**src/rtl/dmem_ctrl.sv**
```systemverilog
// Shares one single-port, word-wide data memory between the core LSU (port 0) and debug/DMA (port 1).
// Handles RV32I sub-word loads and stores. Define DMEM_CTRL_FIXED_PRIO_EN to give port 0 fixed priority.
module dmem_ctrl #(
   parameter int unsigned DEPTH = 1024
) (
   input  logic        clk,
   input  logic        rst,
   input  logic        p0_req,
   input  logic        p0_we,
   input  logic [1:0]  p0_size,
   input  logic        p0_unsigned,
   input  logic [31:0] p0_addr,
   input  logic [31:0] p0_wdata,
   input  logic        p1_req,
   input  logic        p1_we,
   input  logic [1:0]  p1_size,
   input  logic        p1_unsigned,
   input  logic [31:0] p1_addr,
   input  logic [31:0] p1_wdata,
   output logic        p0_gnt,
   output logic        p1_gnt,
   output logic        rsp_valid,
   output logic        rsp_id,
   output logic [31:0] rsp_rdata,
   output logic        rsp_err,
   output logic        mem_we,
   output logic [31:0] mem_addr,
   output logic [31:0] mem_wdata,
   input  logic [31:0] mem_rdata
);

   typedef enum logic [1:0] {IDLE, ISSUE, CAPTURE, MERGE} state_t;

   localparam logic [1:0]  SZ_BYTE    = 2'b00;
   localparam logic [1:0]  SZ_HALF    = 2'b01;
   localparam logic [1:0]  SZ_WORD    = 2'b10;
   localparam logic [32:0] ADDR_LIMIT = 33'(DEPTH) << 2;

   state_t      state_q, state_d;
   logic        id_q, id_d;
   logic        we_q, we_d;
   logic [1:0]  size_q, size_d;
   logic        uns_q, uns_d;
   logic [31:0] addr_q, addr_d;
   logic [31:0] wdata_q, wdata_d;
   logic        rsp_valid_q, rsp_valid_d;
   logic        rsp_id_q, rsp_id_d;
   logic [31:0] rsp_rdata_q, rsp_rdata_d;
   logic        rsp_err_q, rsp_err_d;

   logic        grant;
   logic        sel_id;
   logic        sel_we;
   logic [1:0]  sel_size;
   logic        sel_uns;
   logic [31:0] sel_addr;
   logic [31:0] sel_wdata;
   logic        sel_err;

   function automatic logic [31:0] extract_lane(input logic [31:0] word, input logic [1:0] size,
                                                input logic [1:0] lane, input logic uns);
      logic [7:0]  b;
      logic [15:0] h;
      b = word[{lane, 3'b000} +: 8];
      h = word[{lane[1], 4'b0000} +: 16];
      case (size)
         SZ_BYTE: extract_lane = {{24{b[7] & ~uns}}, b};
         SZ_HALF: extract_lane = {{16{h[15] & ~uns}}, h};
         default: extract_lane = word;
      endcase
   endfunction

   function automatic logic [31:0] merge_lane(input logic [31:0] word, input logic [1:0] size,
                                              input logic [1:0] lane, input logic [31:0] wdata);
      logic [31:0] m;
      m = word;
      if (size == SZ_BYTE) m[{lane, 3'b000} +: 8] = wdata[7:0];
      else                 m[{lane[1], 4'b0000} +: 16] = wdata[15:0];
      return m;
   endfunction

`ifndef DMEM_CTRL_FIXED_PRIO_EN
   logic last_grant_q;

   always_ff @(posedge clk) begin
      if (rst)        last_grant_q <= 1'b1;
      else if (grant) last_grant_q <= sel_id;
   end
`endif

   // NOTE: every output of a combinational block gets a default first, so no path can infer a latch.
   always_comb begin
      p0_gnt = 1'b0;
      p1_gnt = 1'b0;
      if (!rst && state_q == IDLE) begin
         if (p0_req && p1_req) begin
`ifdef DMEM_CTRL_FIXED_PRIO_EN
            p0_gnt = 1'b1;
`else
            p0_gnt = last_grant_q;
            p1_gnt = ~last_grant_q;
`endif
         end else begin
            p0_gnt = p0_req;
            p1_gnt = p1_req;
         end
      end
   end

   assign grant     = p0_gnt | p1_gnt;
   assign sel_id    = p1_gnt;
   assign sel_we    = p1_gnt ? p1_we       : p0_we;
   assign sel_size  = p1_gnt ? p1_size     : p0_size;
   assign sel_uns   = p1_gnt ? p1_unsigned : p0_unsigned;
   assign sel_addr  = p1_gnt ? p1_addr     : p0_addr;
   assign sel_wdata = p1_gnt ? p1_wdata    : p0_wdata;

   assign sel_err = (sel_size == 2'b11)
                 || (sel_size == SZ_HALF && sel_addr[0])
                 || (sel_size == SZ_WORD && sel_addr[1:0] != 2'b00)
                 || ({1'b0, sel_addr} >= ADDR_LIMIT);

   always_comb begin
      state_d     = state_q;
      id_d        = id_q;
      we_d        = we_q;
      size_d      = size_q;
      uns_d       = uns_q;
      addr_d      = addr_q;
      wdata_d     = wdata_q;
      rsp_valid_d = 1'b0;
      rsp_id_d    = rsp_id_q;
      rsp_rdata_d = 32'h0;
      rsp_err_d   = 1'b0;
      mem_we      = 1'b0;
      mem_addr    = 32'h0;
      mem_wdata   = 32'h0;

      case (state_q)
         IDLE: begin
            if (grant) begin
               id_d    = sel_id;
               we_d    = sel_we;
               size_d  = sel_size;
               uns_d   = sel_uns;
               addr_d  = sel_addr;
               wdata_d = sel_wdata;
               if (sel_err) begin
                  rsp_valid_d = 1'b1;
                  rsp_id_d    = sel_id;
                  rsp_err_d   = 1'b1;
               end else begin
                  state_d = ISSUE;
               end
            end
         end
         ISSUE: begin
            mem_addr = {addr_q[31:2], 2'b00};
            if (we_q && size_q == SZ_WORD) begin
               mem_we      = 1'b1;
               mem_wdata   = wdata_q;
               rsp_valid_d = 1'b1;
               rsp_id_d    = id_q;
               state_d     = IDLE;
            end else begin
               // Sub-word stores read the word here and write it back from MERGE.
               state_d = we_q ? MERGE : CAPTURE;
            end
         end
         CAPTURE: begin
            rsp_valid_d = 1'b1;
            rsp_id_d    = id_q;
            rsp_rdata_d = extract_lane(mem_rdata, size_q, addr_q[1:0], uns_q);
            state_d     = IDLE;
         end
         MERGE: begin
            mem_we      = 1'b1;
            mem_addr    = {addr_q[31:2], 2'b00};
            mem_wdata   = merge_lane(mem_rdata, size_q, addr_q[1:0], wdata_q);
            rsp_valid_d = 1'b1;
            rsp_id_d    = id_q;
            state_d     = IDLE;
         end
         default: state_d = IDLE;
      endcase

      if (rst) mem_we = 1'b0;
   end

   // NOTE: sequential state uses non-blocking assignments so every register samples pre-edge values.
   always_ff @(posedge clk) begin
      if (rst) begin
         state_q     <= IDLE;
         rsp_valid_q <= 1'b0;
         rsp_id_q    <= 1'b0;
         rsp_rdata_q <= 32'h0;
         rsp_err_q   <= 1'b0;
      end else begin
         state_q     <= state_d;
         rsp_valid_q <= rsp_valid_d;
         rsp_id_q    <= rsp_id_d;
         rsp_rdata_q <= rsp_rdata_d;
         rsp_err_q   <= rsp_err_d;
      end
   end

   // NOTE: the request latches carry no reset; they are reloaded on every grant before being read.
   always_ff @(posedge clk) begin
      id_q    <= id_d;
      we_q    <= we_d;
      size_q  <= size_d;
      uns_q   <= uns_d;
      addr_q  <= addr_d;
      wdata_q <= wdata_d;
   end

   assign rsp_valid = rsp_valid_q;
   assign rsp_id    = rsp_id_q;
   assign rsp_rdata = rsp_rdata_q;
   assign rsp_err   = rsp_err_q;

endmodule

```
**config.mk**
```make
export PLATFORM = ihp-sg13g2
export DESIGN_NAME = dmem_ctrl
export DESIGN_NICKNAME = d
export VERILOG_FILES = /design/src/rtl/dmem_ctrl.sv
export SDC_FILE = /design/constraint.sdc
export NUM_CORES = 1
export LEC_CHECK = 0
export BUFFER_PORTS_ARGS = -buffer_cell sg13g2_buf_2
export CAP_MARGIN = 25
export CORE_MARGIN = 18
export CORE_UTILIZATION = 55
export DETAILED_ROUTE_END_ITERATION = 8
export PLACE_DENSITY = 0.88
export SLEW_MARGIN = 20
export SYNTH_ARGS = -nofsm -noshare
export SYNTH_HDL_FRONTEND = slang
export SYNTH_SLANG_ARGS = --single-unit
```
**constraint.sdc**
```tcl
create_clock -name clk -period 1.5 [get_ports clk]
set_input_delay 0.15 -clock clk [delete_from_list [all_inputs] [get_ports clk]]
set_output_delay 0.15 -clock clk [all_outputs]
set_load 0.05 [all_outputs]
```
==> impl_metrics.py, run 1 <==
metrics = {
    "place": {
        "numPlacedInstances": 1164,
        "detailed_place.area_um2": 14650,
        "half_perimeter_wire_length_after_placement_mm": 26.93,
        "place_congestion": 0.5987,
        "io_buffers": 271,
    },
    "power": {
        "total_leakage_power_nw": 414.3,
        "powerDensity_nw_per_um2": 496.1,
        "finalPower_w": 0.008048,
        "comb_power_share_pct": 15.1,
        "p_seq_share_pct": 54.6,
        "switching_share_of_total_power_pct": 20.49,
        "power.clock.fraction_pct": 30.3,
        "worst_ir_drop_vdd_mv": 9.390,
        "power.internal_w": 0.006399,
        "power.switching_w": 0.001649,
    },
    "cts": {
        "cts_made_buffers": 17,
        "library_cell_used_as_clock_root_buffer": "buf_8",
        "cts_tree": "done",
        "clock_transition_time_at_the_flip_flop_clock_pins_of_the_worst_setup_and_hold_paths_ps": 30,
        "insertion_delay_ps": 300,
        "clock_path_buffers": 2,
        "clock_sink_count": 107,
        "htree_num_levels": 4,
    },
    "critical_path": {
        "worstSetupStartpointType": "flip-flop",
        "worstPathRequired_ps": 1350,
        "worstPathMaxFanout": 8,
        "endpoint_kind": "output pin",
        "setup.worst_path.class": "reg -> out",
        "cp_data_arrival_time_ps": 1390,
    },
    "timing": {
        "max_freq_mhz": 647.8,
        "skew_ps": 13.11,
        "hold_violations": 0,
        "slew_headroom_pct": 81.51,
        "fin_ws_ps": -43.70,
        "period_minus_slack_ps": 1544,
        "setup_repair_after_global_routing_missed_its_margin": "true",
        "number_of_max_fanout_violations_in_the_final_report": 1,
        "setup_viol": 7,
        "max_slew.worst_pin.slew_ps": 463.7,
        "timing_max_transition_violations_final": 0,
        "post-route-period-util_pct": 102.9,
    },
    "routing": {
        "detail_route.first_pass.iterations": 4,
        "route.detailed.vias_per_inst": 5.888,
        "routed_wl_per_cell_um": 28.10,
        "drt_iter0_drc": 612,
        "sum_of_routed_wire_length_over_all_layers_mm": 34.09,
        "dr_total_vias": 7142,
        "ant_nets": 0,
        "drc": 0,
    },
    "global_route": {
        "number_of_global_route_vias_before_repair": 6741,
        "initial_antenna_violation_count": 0,
        "grt_max_degree": 17,
        "gr-total-overflow": 0,
        "grt_pass1_wl_mm": 48.21,
        "grt_use_total_pct": 13.04,
    },
    "logic_synthesis": {
        "synth_area_leader_cell": "dfrbpq_1",
        "synth_area_um2": 11490,
        "synth_seq_area_share_pct": 45.62,
        "synthesis.area_per_instance_um2": 15.00,
        "synth.distinct_cells": 34,
        "yosys_register_bits": 107,
        "yosys.area.top_type_share_pct": 45.62,
        "synth.top_cells.by_count": "128 x a21oi_1, 107 x dfrbpq_1, 96 x and2_1",
        "ys.flop_type": "dfrbpq_1",
        "synthTopCellsByArea": "dfrbpq_1 46%, a21oi_1 10%, and2_1 7.6%",
        "post-synth-top-count-cell": "a21oi_1",
        "synth_warn": 1,
        "postSynthCellCount": 766,
    },
    "die": {
        "tap_cells": 0,
        "fp.dieArea_um2": 32600,
        "floorplan.die.width_um": 180.6,
        "floorplan.core_area_um2": 20680,
        "row_count": 38,
        "die_height_um": 180.6,
        "start_util_pct": 55.56,
        "ioPinCount": 274,
    },
    "final_layout": {
        "finalNetCount": 1382,
        "design_area_final_um2": 16220,
        "filler_cell_count": 875,
        "multi_input_comb_area_um2": 5371,
        "layout.area.seq_um2": 5253,
        "drive_above_1_share_pct": 30.17,
        "fin_util_pct": 78.43,
        "num_antenna_cells": 0,
        "area_growth_syn_to_layout_pct": 41.16,
        "final_cell_count_no_fill": 1213,
    },
    "run": {
        "maxCapViolations": 0,
    },
    "run_status": {
        "violations": "max-fanout violations, negative setup slack",
        "run_status": "complete, but fails checks",
    },
    "worst_hold_path": {
        "min_path_type": "in -> reg",
    },
}
-- critical path: stages, from the launching register on --
cell and delay (ps):
dfrbpq_2 220, nor2_2 140, buf_2 120, a21oi_2 80
a21o_2 200, a22oi_1 140, inv_1 90, buf_8 110
-- per-stage QoR --
step           hold WS (ps)  setup TNS (ps)  worst slack [ps]
2_1_floorplan         210.3               0             193.7
6_report              16.75          -102.8            -43.70
3_5_place_dp          309.0               0             127.7
4_1_cts              0.3399         -0.4409           -0.4409
3_3_place_gp          301.7               0             159.0
5_1_grt              0.8797           -1939            -103.5
-- final cells by class --
type	count	share of cell area [%]
Clock buffer	17	4.619
Clock inverter	5	0.1678
Inverter	23	0.8276
Multi-Input combinational cell	566	33.11
Sequential cell	107	32.38
Tie cell	109	4.876
Timing Repair Buffer	386	24.02
-- sequential cells by signal (all words and copies together), names as in the netlist --
name          cells
addr_q           32
id_q              1
last_grant_q      1
rsp_err           1
rsp_id            1
rsp_rdata        32
rsp_valid         1
size_q            2
state_q           2
uns_q             1
wdata_q          32
we_q              1
-- worst paths after layout --
check             cells past startpoint       start  slack [ps]            to
setup / recovery                      7   size_q[0]         -40  mem_wdata[3]
hold / removal                        3       p1_we          20          we_q
setup reg to reg                      8  state_q[1]         190   wdata_q[31]
hold reg to reg                       1        we_q         300    state_q[1]
-- timing repair --
action | 4_1_cts | 5_1_grt
gates resized for setup | 27 | 59
gates cloned | 0 | 0
endpoints found under the setup margin | 49 | 63
pin swaps | 5 | 27
hold endpoints to repair | 10 | 3
hold buffers | 10 | 3
setup buffers | 7 | 7
-- power by group through the flow --
stage	registers (W)	logic (W)	clock network, W
4_1_cts	0.00439	0.00112	0.00247
2_1_floorplan	0.00434	0.000797	0
6_report	0.00439	0.00122	0.00244
3_3_place_gp	0.00441	0.00103	0
5_1_grt	0.00442	0.00132	0.00257
3_5_place_dp	0.00441	0.00106	0
-- cell usage in the layout, fill, tap and decap left out, types with 3 or more instances in the layout --
master	instances
dfrbpq_1	101
a22oi_1	31
nor4_1	12
nand2b_1	4
buf_4	22
nor2_1	44
nand3_1	4
a21oi_1	121
tiehi	107
dlygate4sd3_1	13
o21ai_1	73
nor2b_1	5
buf_8	22
nor2_2	4
buf_16	16
nor3_2	3
a221oi_1	8
a21o_1	12
dfrbpq_2	6
nand3b_1	8
buf_1	68
nand2_2	4
nor3_1	9
nand2_1	87
and2_1	96
or2_1	4
inv_1	25
a21oi_2	18
buf_2	262
mux2_1	11
-- per-layer routing --
layer	wire [um]	GRT usage, %	share of wire [%]
Metal5	35	0	0.10
Metal4	2485	0.2881	7.3
Metal3	14700	20.14	43
Metal2	16870	33.32	49
-- cell families (layout without fill, tap and decap cells) --
logic type             Yosys count  after routing  share of synthesized area [%]
other                            2            109                         0.1263
and+or+nand+nor                290            290                          21.69
DFF                            107            107                          45.62
muxes                           11             11                          1.737
AOI/OAI and AO/OA              265            265                          22.76
buffers and inverters           91            431                          8.068
Power figures use the tool's default switching activity.
==> inputs of run 2 (changes only) <==
==> config.mk (replaced) <==
export PLATFORM = ihp-sg13g2
export DESIGN_NAME = dmem_ctrl
export DESIGN_NICKNAME = d
export VERILOG_FILES = /design/src/rtl/dmem_ctrl.sv
export SDC_FILE = /design/constraint.sdc
export NUM_CORES = 1
export LEC_CHECK = 0
export CAP_MARGIN = 30
export CORE_MARGIN = 18
export CORE_UTILIZATION = 58
export DETAILED_ROUTE_END_ITERATION = 8
export DONT_BUFFER_PORTS = 1
export PLACE_DENSITY = 0.76
export SLEW_MARGIN = 20
export SYNTH_ARGS = -nofsm -noshare
export SYNTH_HDL_FRONTEND = slang
export SYNTH_SLANG_ARGS = --single-unit
==> run 2 against run 1 <==
Against the previous run:
- the flow finishes with violations (negative hold slack, max-fanout violations, negative setup slack)
- die area down 4.1%
- cell count decreased by 8.3%
- non-clock buffer count is 101 lower
- largest cell class unchanged
- power increased by 1.1%
- sequential cell count did not move
==> impl_metrics.py, run 2 (same netlist as run 1, synthesis figures left out) <==
metrics = {
    "run_status": {
        "run_status": "complete, but fails checks",
        "violations": "negative hold slack, max-fanout violations, negative setup slack",
    },
    "routing": {
        "ant_nets": 0,
        "route.detailed.vias_per_inst": 6.438,
        "drt_iter0_drc": 651,
        "detail_route.first_pass.iterations": 5,
        "drc": 0,
        "routed_wl_per_cell_um": 33.24,
        "sum_of_routed_wire_length_over_all_layers_mm": 36.96,
        "dr_total_vias": 7159,
    },
    "timing": {
        "post-route-period-util_pct": 102.9,
        "slew_headroom_pct": 86.18,
        "max_freq_mhz": 647.9,
        "fin_ws_ps": -43.43,
        "setup_repair_after_global_routing_missed_its_margin": "true",
        "max_slew.worst_pin.slew_ps": 346.4,
        "number_of_max_fanout_violations_in_the_final_report": 1,
        "skew_ps": 6.447,
        "hold_violations": 1,
        "final.hold.worst_slack_ps": -12.39,
        "timing_max_transition_violations_final": 0,
        "setup_total_negative_slack_ps": -77.14,
        "period_minus_slack_ps": 1543,
        "setup_viol": 3,
    },
    "place": {
        "place_congestion": 0.5937,
        "detailed_place.area_um2": 13030,
        "half_perimeter_wire_length_after_placement_mm": 25.80,
        "io_buffers": 0,
        "dp_worst_setup_slack_ps": 65.94,
    },
    "die": {
        "floorplan.die.width_um": 176.8,
        "ioPinCount": 274,
        "tap_cells": 0,
        "start_util_pct": 58.63,
        "floorplan.core_area_um2": 19600,
        "die_height_um": 176.8,
        "fp.dieArea_um2": 31250,
        "row_count": 37,
    },
    "cts": {
        "cts_made_buffers": 17,
        "cts_tree": "done",
        "clock_sink_count": 107,
        "htree_num_levels": 4,
        "insertion_delay_ps": 300,
        "library_cell_used_as_clock_root_buffer": "buf_8",
        "clock_transition_time_at_the_flip_flop_clock_pins_of_the_worst_setup_and_hold_paths_ps": 30,
        "clock_path_buffers": 2,
    },
    "critical_path": {
        "setup.worst_path.class": "reg -> out",
        "cp_data_arrival_time_ps": 1390,
        "worstSetupStartpointType": "flip-flop",
        "worst_r2r_path_depth": 8,
        "endpoint_kind": "output pin",
        "worstPathMaxFanout": 8,
        "worstPathRequired_ps": 1350,
    },
    "power": {
        "total_leakage_power_nw": 369.4,
        "worst_ir_drop_vdd_mv": 13.58,
        "powerDensity_nw_per_um2": 495.3,
    },
    "final_layout": {
        "layout_common_cells": "130 x dlygate4sd3_1, 123 x a21oi_1, 107 x tiehi",
        "design_area_final_um2": 16430,
        "num_antenna_cells": 0,
        "area_growth_syn_to_layout_pct": 42.96,
        "drive_above_1_share_pct": 13.58,
        "mostFrequentLayoutCell": "dlygate4sd3_1",
        "fin_util_pct": 83.81,
        "finalNetCount": 1281,
    },
    "run": {
        "maxCapViolations": 0,
    },
    "global_route": {
        "number_of_global_route_vias_before_repair": 6629,
        "grt_use_total_pct": 15.44,
        "grt_max_degree": 17,
        "gr-total-overflow": 0,
        "grt_pass1_wl_mm": 53.01,
        "initial_antenna_violation_count": 0,
    },
    "worst_hold_path": {
        "min_delay_path_depth": 2,
        "min_path_type": "in -> reg",
    },
}
## run 2: final cells by class
type | count | area [um2]
Clock buffer | 17 | 749.3
Clock inverter | 5 | 27.22
Fill cell | 661 | 3173
Inverter | 23 | 139.7
Multi-Input combinational cell | 566 | 5398
Sequential cell | 107 | 5253
Tie cell | 109 | 791.1
Timing Repair Buffer | 285 | 4072
## run 2: critical path, stage by stage, from the launching register on
cell and delay [ps]:
dfrbpq_2 200, buf_4 90, nand2b_1 110, nor3_2 150, buf_8 120, nor2b_1 120, nor4_1 90, a21o_1 130
buf_8 90
## run 2: worst paths after layout
check | startpoint | to | slack, ps
max reg2reg | size_q[1] | rsp_rdata[9] | 80
max | size_q[0] | mem_wdata[8] | -40
min reg2reg | state_q[0] | state_q[1] | 330
min | p0_wdata[25] | wdata_q[25] | -10
## run 2: through the flow
stage | instances | total power, W
2_1_floorplan | 873 | 0.005136
3_5_place_dp | 934 | 0.005303
6_report | 1112 | 0.008137
4_1_cts | 1098 | 0.008004
3_3_place_gp | 933 | 0.005253
5_1_grt | 1112 | 0.008387
## run 2: timing repair
action | in CTS | in global routing
pin swaps | 4 | 13
hold buffers | 133 | 0
setup buffers | 9 | 16
gates resized for setup | 31 | 41
endpoints found under the setup margin | 49 | 59
hold endpoints to repair | 95 | 0
## run 2: where the power goes
group | switching [W] | internal, W
registers | 0.000188 | 0.00423
clock network | 0.000836 | 0.00161
logic | 0.000634 | 0.000646
total | 0.00166 | 0.00648
## run 2: layer usage
layer | wire (um) | vias to the layer above | track usage [%]
Metal3 | 15040 | 544 | 21.71
Metal2 | 18250 | 3316 | 41.18
Metal1 | - | 3290 | -
Metal4 | 3633 | 9 | 1.336
Metal5 | 42 | - | 0
==> inputs of run 3 (changes only) <==
--- a/config.mk
+++ b/config.mk
@@ -7,10 +7,10 @@
 export LEC_CHECK = 0
 export CAP_MARGIN = 30
 export CORE_MARGIN = 18
-export CORE_UTILIZATION = 58
+export CORE_UTILIZATION = 55
 export DETAILED_ROUTE_END_ITERATION = 8
 export DONT_BUFFER_PORTS = 1
-export PLACE_DENSITY = 0.76
+export PLACE_DENSITY = 0.73
 export SLEW_MARGIN = 20
 export SYNTH_ARGS = -nofsm -noshare
 export SYNTH_HDL_FRONTEND = slang
==> run 3 against run 2 <==
Against the previous run:
- the run ends with max-fanout violations unresolved
- non-clock buffer count shrank 6
- wire length shrank 1.5%
- hold slack gained 26 ps
- clock skew shrank 0.66 ps
- die area grew 4.3%
- cell count shrank 0.54%
- sequential share of layout area grew 0.081 points
- clock-buffer cell count is the same
- worst setup slack gained 84 ps
- global-route usage shrank 0.88 points
- register-to-register slack is essentially flat
- critical path depth shrank 2
- critical path type unchanged
- critical endpoint is now mem_wdata[9]
==> impl_metrics.py, run 3 (same netlist as run 1, synthesis figures left out) <==
metrics = {
    "final_layout": {
        "finalNetCount": 1275,
        "mostFrequentLayoutCell": "dlygate4sd3_1",
        "layout_common_cells": "136 x dlygate4sd3_1, 127 x a21oi_1, 107 x tiehi",
        "filler_cell_count": 791,
        "num_antenna_cells": 0,
        "area_growth_syn_to_layout_pct": 42.55,
        "drive_above_1_share_pct": 13.02,
    },
    "die": {
        "floorplan.core_area_um2": 20680,
        "tap_cells": 0,
        "start_util_pct": 55.56,
        "fp.dieArea_um2": 32600,
        "floorplan.die.width_um": 180.6,
        "die_height_um": 180.6,
        "ioPinCount": 274,
        "row_count": 38,
    },
    "place": {
        "dp_worst_setup_slack_ps": 156.8,
        "place_congestion": 0.6023,
        "half_perimeter_wire_length_after_placement_mm": 26.64,
        "io_buffers": 0,
    },
    "timing": {
        "hold_violations": 0,
        "period_minus_slack_ps": 1459,
        "number_of_max_fanout_violations_in_the_final_report": 1,
        "post-route-period-util_pct": 97.27,
        "setup_total_negative_slack_ps": 0,
        "fin_ws_ps": 40.90,
        "max_freq_mhz": 685.4,
        "max_slew.worst_pin.slew_ps": 387.9,
        "setup_viol": 0,
        "slew_headroom_pct": 84.53,
        "skew_ps": 5.790,
        "timing_max_transition_violations_final": 0,
        "setup_repair_after_global_routing_missed_its_margin": "true",
    },
    "power": {
        "powerDensity_nw_per_um2": 495.5,
        "total_leakage_power_nw": 432.8,
        "worst_ir_drop_vdd_mv": 7.128,
    },
    "run": {
        "maxCapViolations": 0,
    },
    "critical_path": {
        "worstSetupStartpointType": "flip-flop",
        "worstPathRequired_ps": 1350,
        "worstPathMaxFanout": 8,
        "cp_data_arrival_time_ps": 1310,
        "setup.worst_path.class": "reg -> out",
        "endpoint_kind": "output pin",
    },
    "cts": {
        "library_cell_used_as_clock_root_buffer": "buf_8",
        "clock_transition_time_at_the_flip_flop_clock_pins_of_the_worst_setup_and_hold_paths_ps": 30,
        "clock_sink_count": 107,
        "cts_tree": "done",
        "insertion_delay_ps": 300,
        "htree_num_levels": 4,
        "clock_path_buffers": 2,
        "cts_made_buffers": 17,
    },
    "run_status": {
        "violations": "max-fanout violations",
        "run_status": "complete, but fails checks",
    },
    "routing": {
        "ant_nets": 0,
        "routed_wl_per_cell_um": 32.91,
        "detail_route.first_pass.iterations": 5,
        "sum_of_routed_wire_length_over_all_layers_mm": 36.40,
        "dr_total_vias": 6999,
        "route.detailed.vias_per_inst": 6.328,
        "drc": 0,
        "drt_iter0_drc": 710,
    },
    "global_route": {
        "gr-total-overflow": 0,
        "grt_use_total_pct": 14.57,
        "number_of_global_route_vias_before_repair": 6664,
        "grt_max_degree": 17,
        "initial_antenna_violation_count": 0,
        "grt_pass1_wl_mm": 53.13,
    },
    "worst_hold_path": {
        "min_path_type": "in -> reg",
    },
}
run 3: changes by cell type in the layout (fill, tap and decap cells not counted), moves of 2 or more:
cell | previous run | this run
a21oi_1 | 123 | 127
dlygate4sd2_1 | 2 | 0
dlygate4sd3_1 | 130 | 136
buf_2 | 23 | 21
a21oi_2 | 16 | 12
buf_1 | 81 | 74
run 3: critical path, cell delays in order, from the launching register on:
cell and delay [ps]:
dfrbpq_2 230, nand2b_1 100, nor3_2 130, buf_8 120, a22oi_1 70, o21ai_1 210, buf_8 150
run 3: layer usage:
| layer | global-route usage (%) | routed length [um] |
|---|---|---|
| Metal2 | 37.50 | 17720 |
| Metal3 | 21.56 | 15590 |
| Metal4 | 1.290 | 3077 |
| Metal5 | 0 | 18 |
run 3: what timing repair did:
| action | CTS | global route |
|---|---|---|
| gates resized for setup | 25 | 36 |
| setup buffers | 6 | 12 |
| hold buffers | 134 | 2 |
| pin swaps | 2 | 21 |
| setup endpoints to repair | 47 | 50 |
| hold endpoints to repair | 91 | 2 |
run 3: cell type report:
type,instances,area [um2],share of cell area [%]
clock inverter,5,27.22,0.1661
tie,109,791.1,4.829
inverter,23,139.7,0.8528
multi-input combinational,566,5389,32.89
timing repair buffer,279,4035,24.63
clock buffer,17,749.3,4.574
sequential,107,5251,32.05
run 3: metrics by stage:
stage | instance area, um2 | cells | power, W | hold slack (ps) | util [%]
2_1_floorplan | 12270 | 873 | 0.005136 | 210.3 | -
3_3_place_gp | 13030 | 929 | 0.005276 | 225.6 | 63.00
3_5_place_dp | 13040 | 930 | 0.005323 | 230.3 | 63.04
4_1_cts | 16120 | 1092 | 0.008033 | 0.7769 | 77.94
5_1_grt | 16380 | 1106 | 0.008375 | 0.3569 | 79.20
6_report | 16380 | 1106 | 0.008117 | 13.51 | 79.20
run 3: path summary, 6_finish.rpt:
check	from	to	slack, ps	cells after the start
max reg2reg	state_q[0]	addr_q[0]	70	9
max	addr_q[0]	mem_wdata[9]	40	6
min reg2reg	id_q	id_q	320	1
min	p0_wdata[23]	wdata_q[23]	10	2
run 3: where the power goes:
part	total [W]	internal, W	switching (W)
Sequential	0.00442	0.00423	0.000188
Combinational	0.00126	0.000642	0.000614
Clock	0.00245	0.00161	0.000839
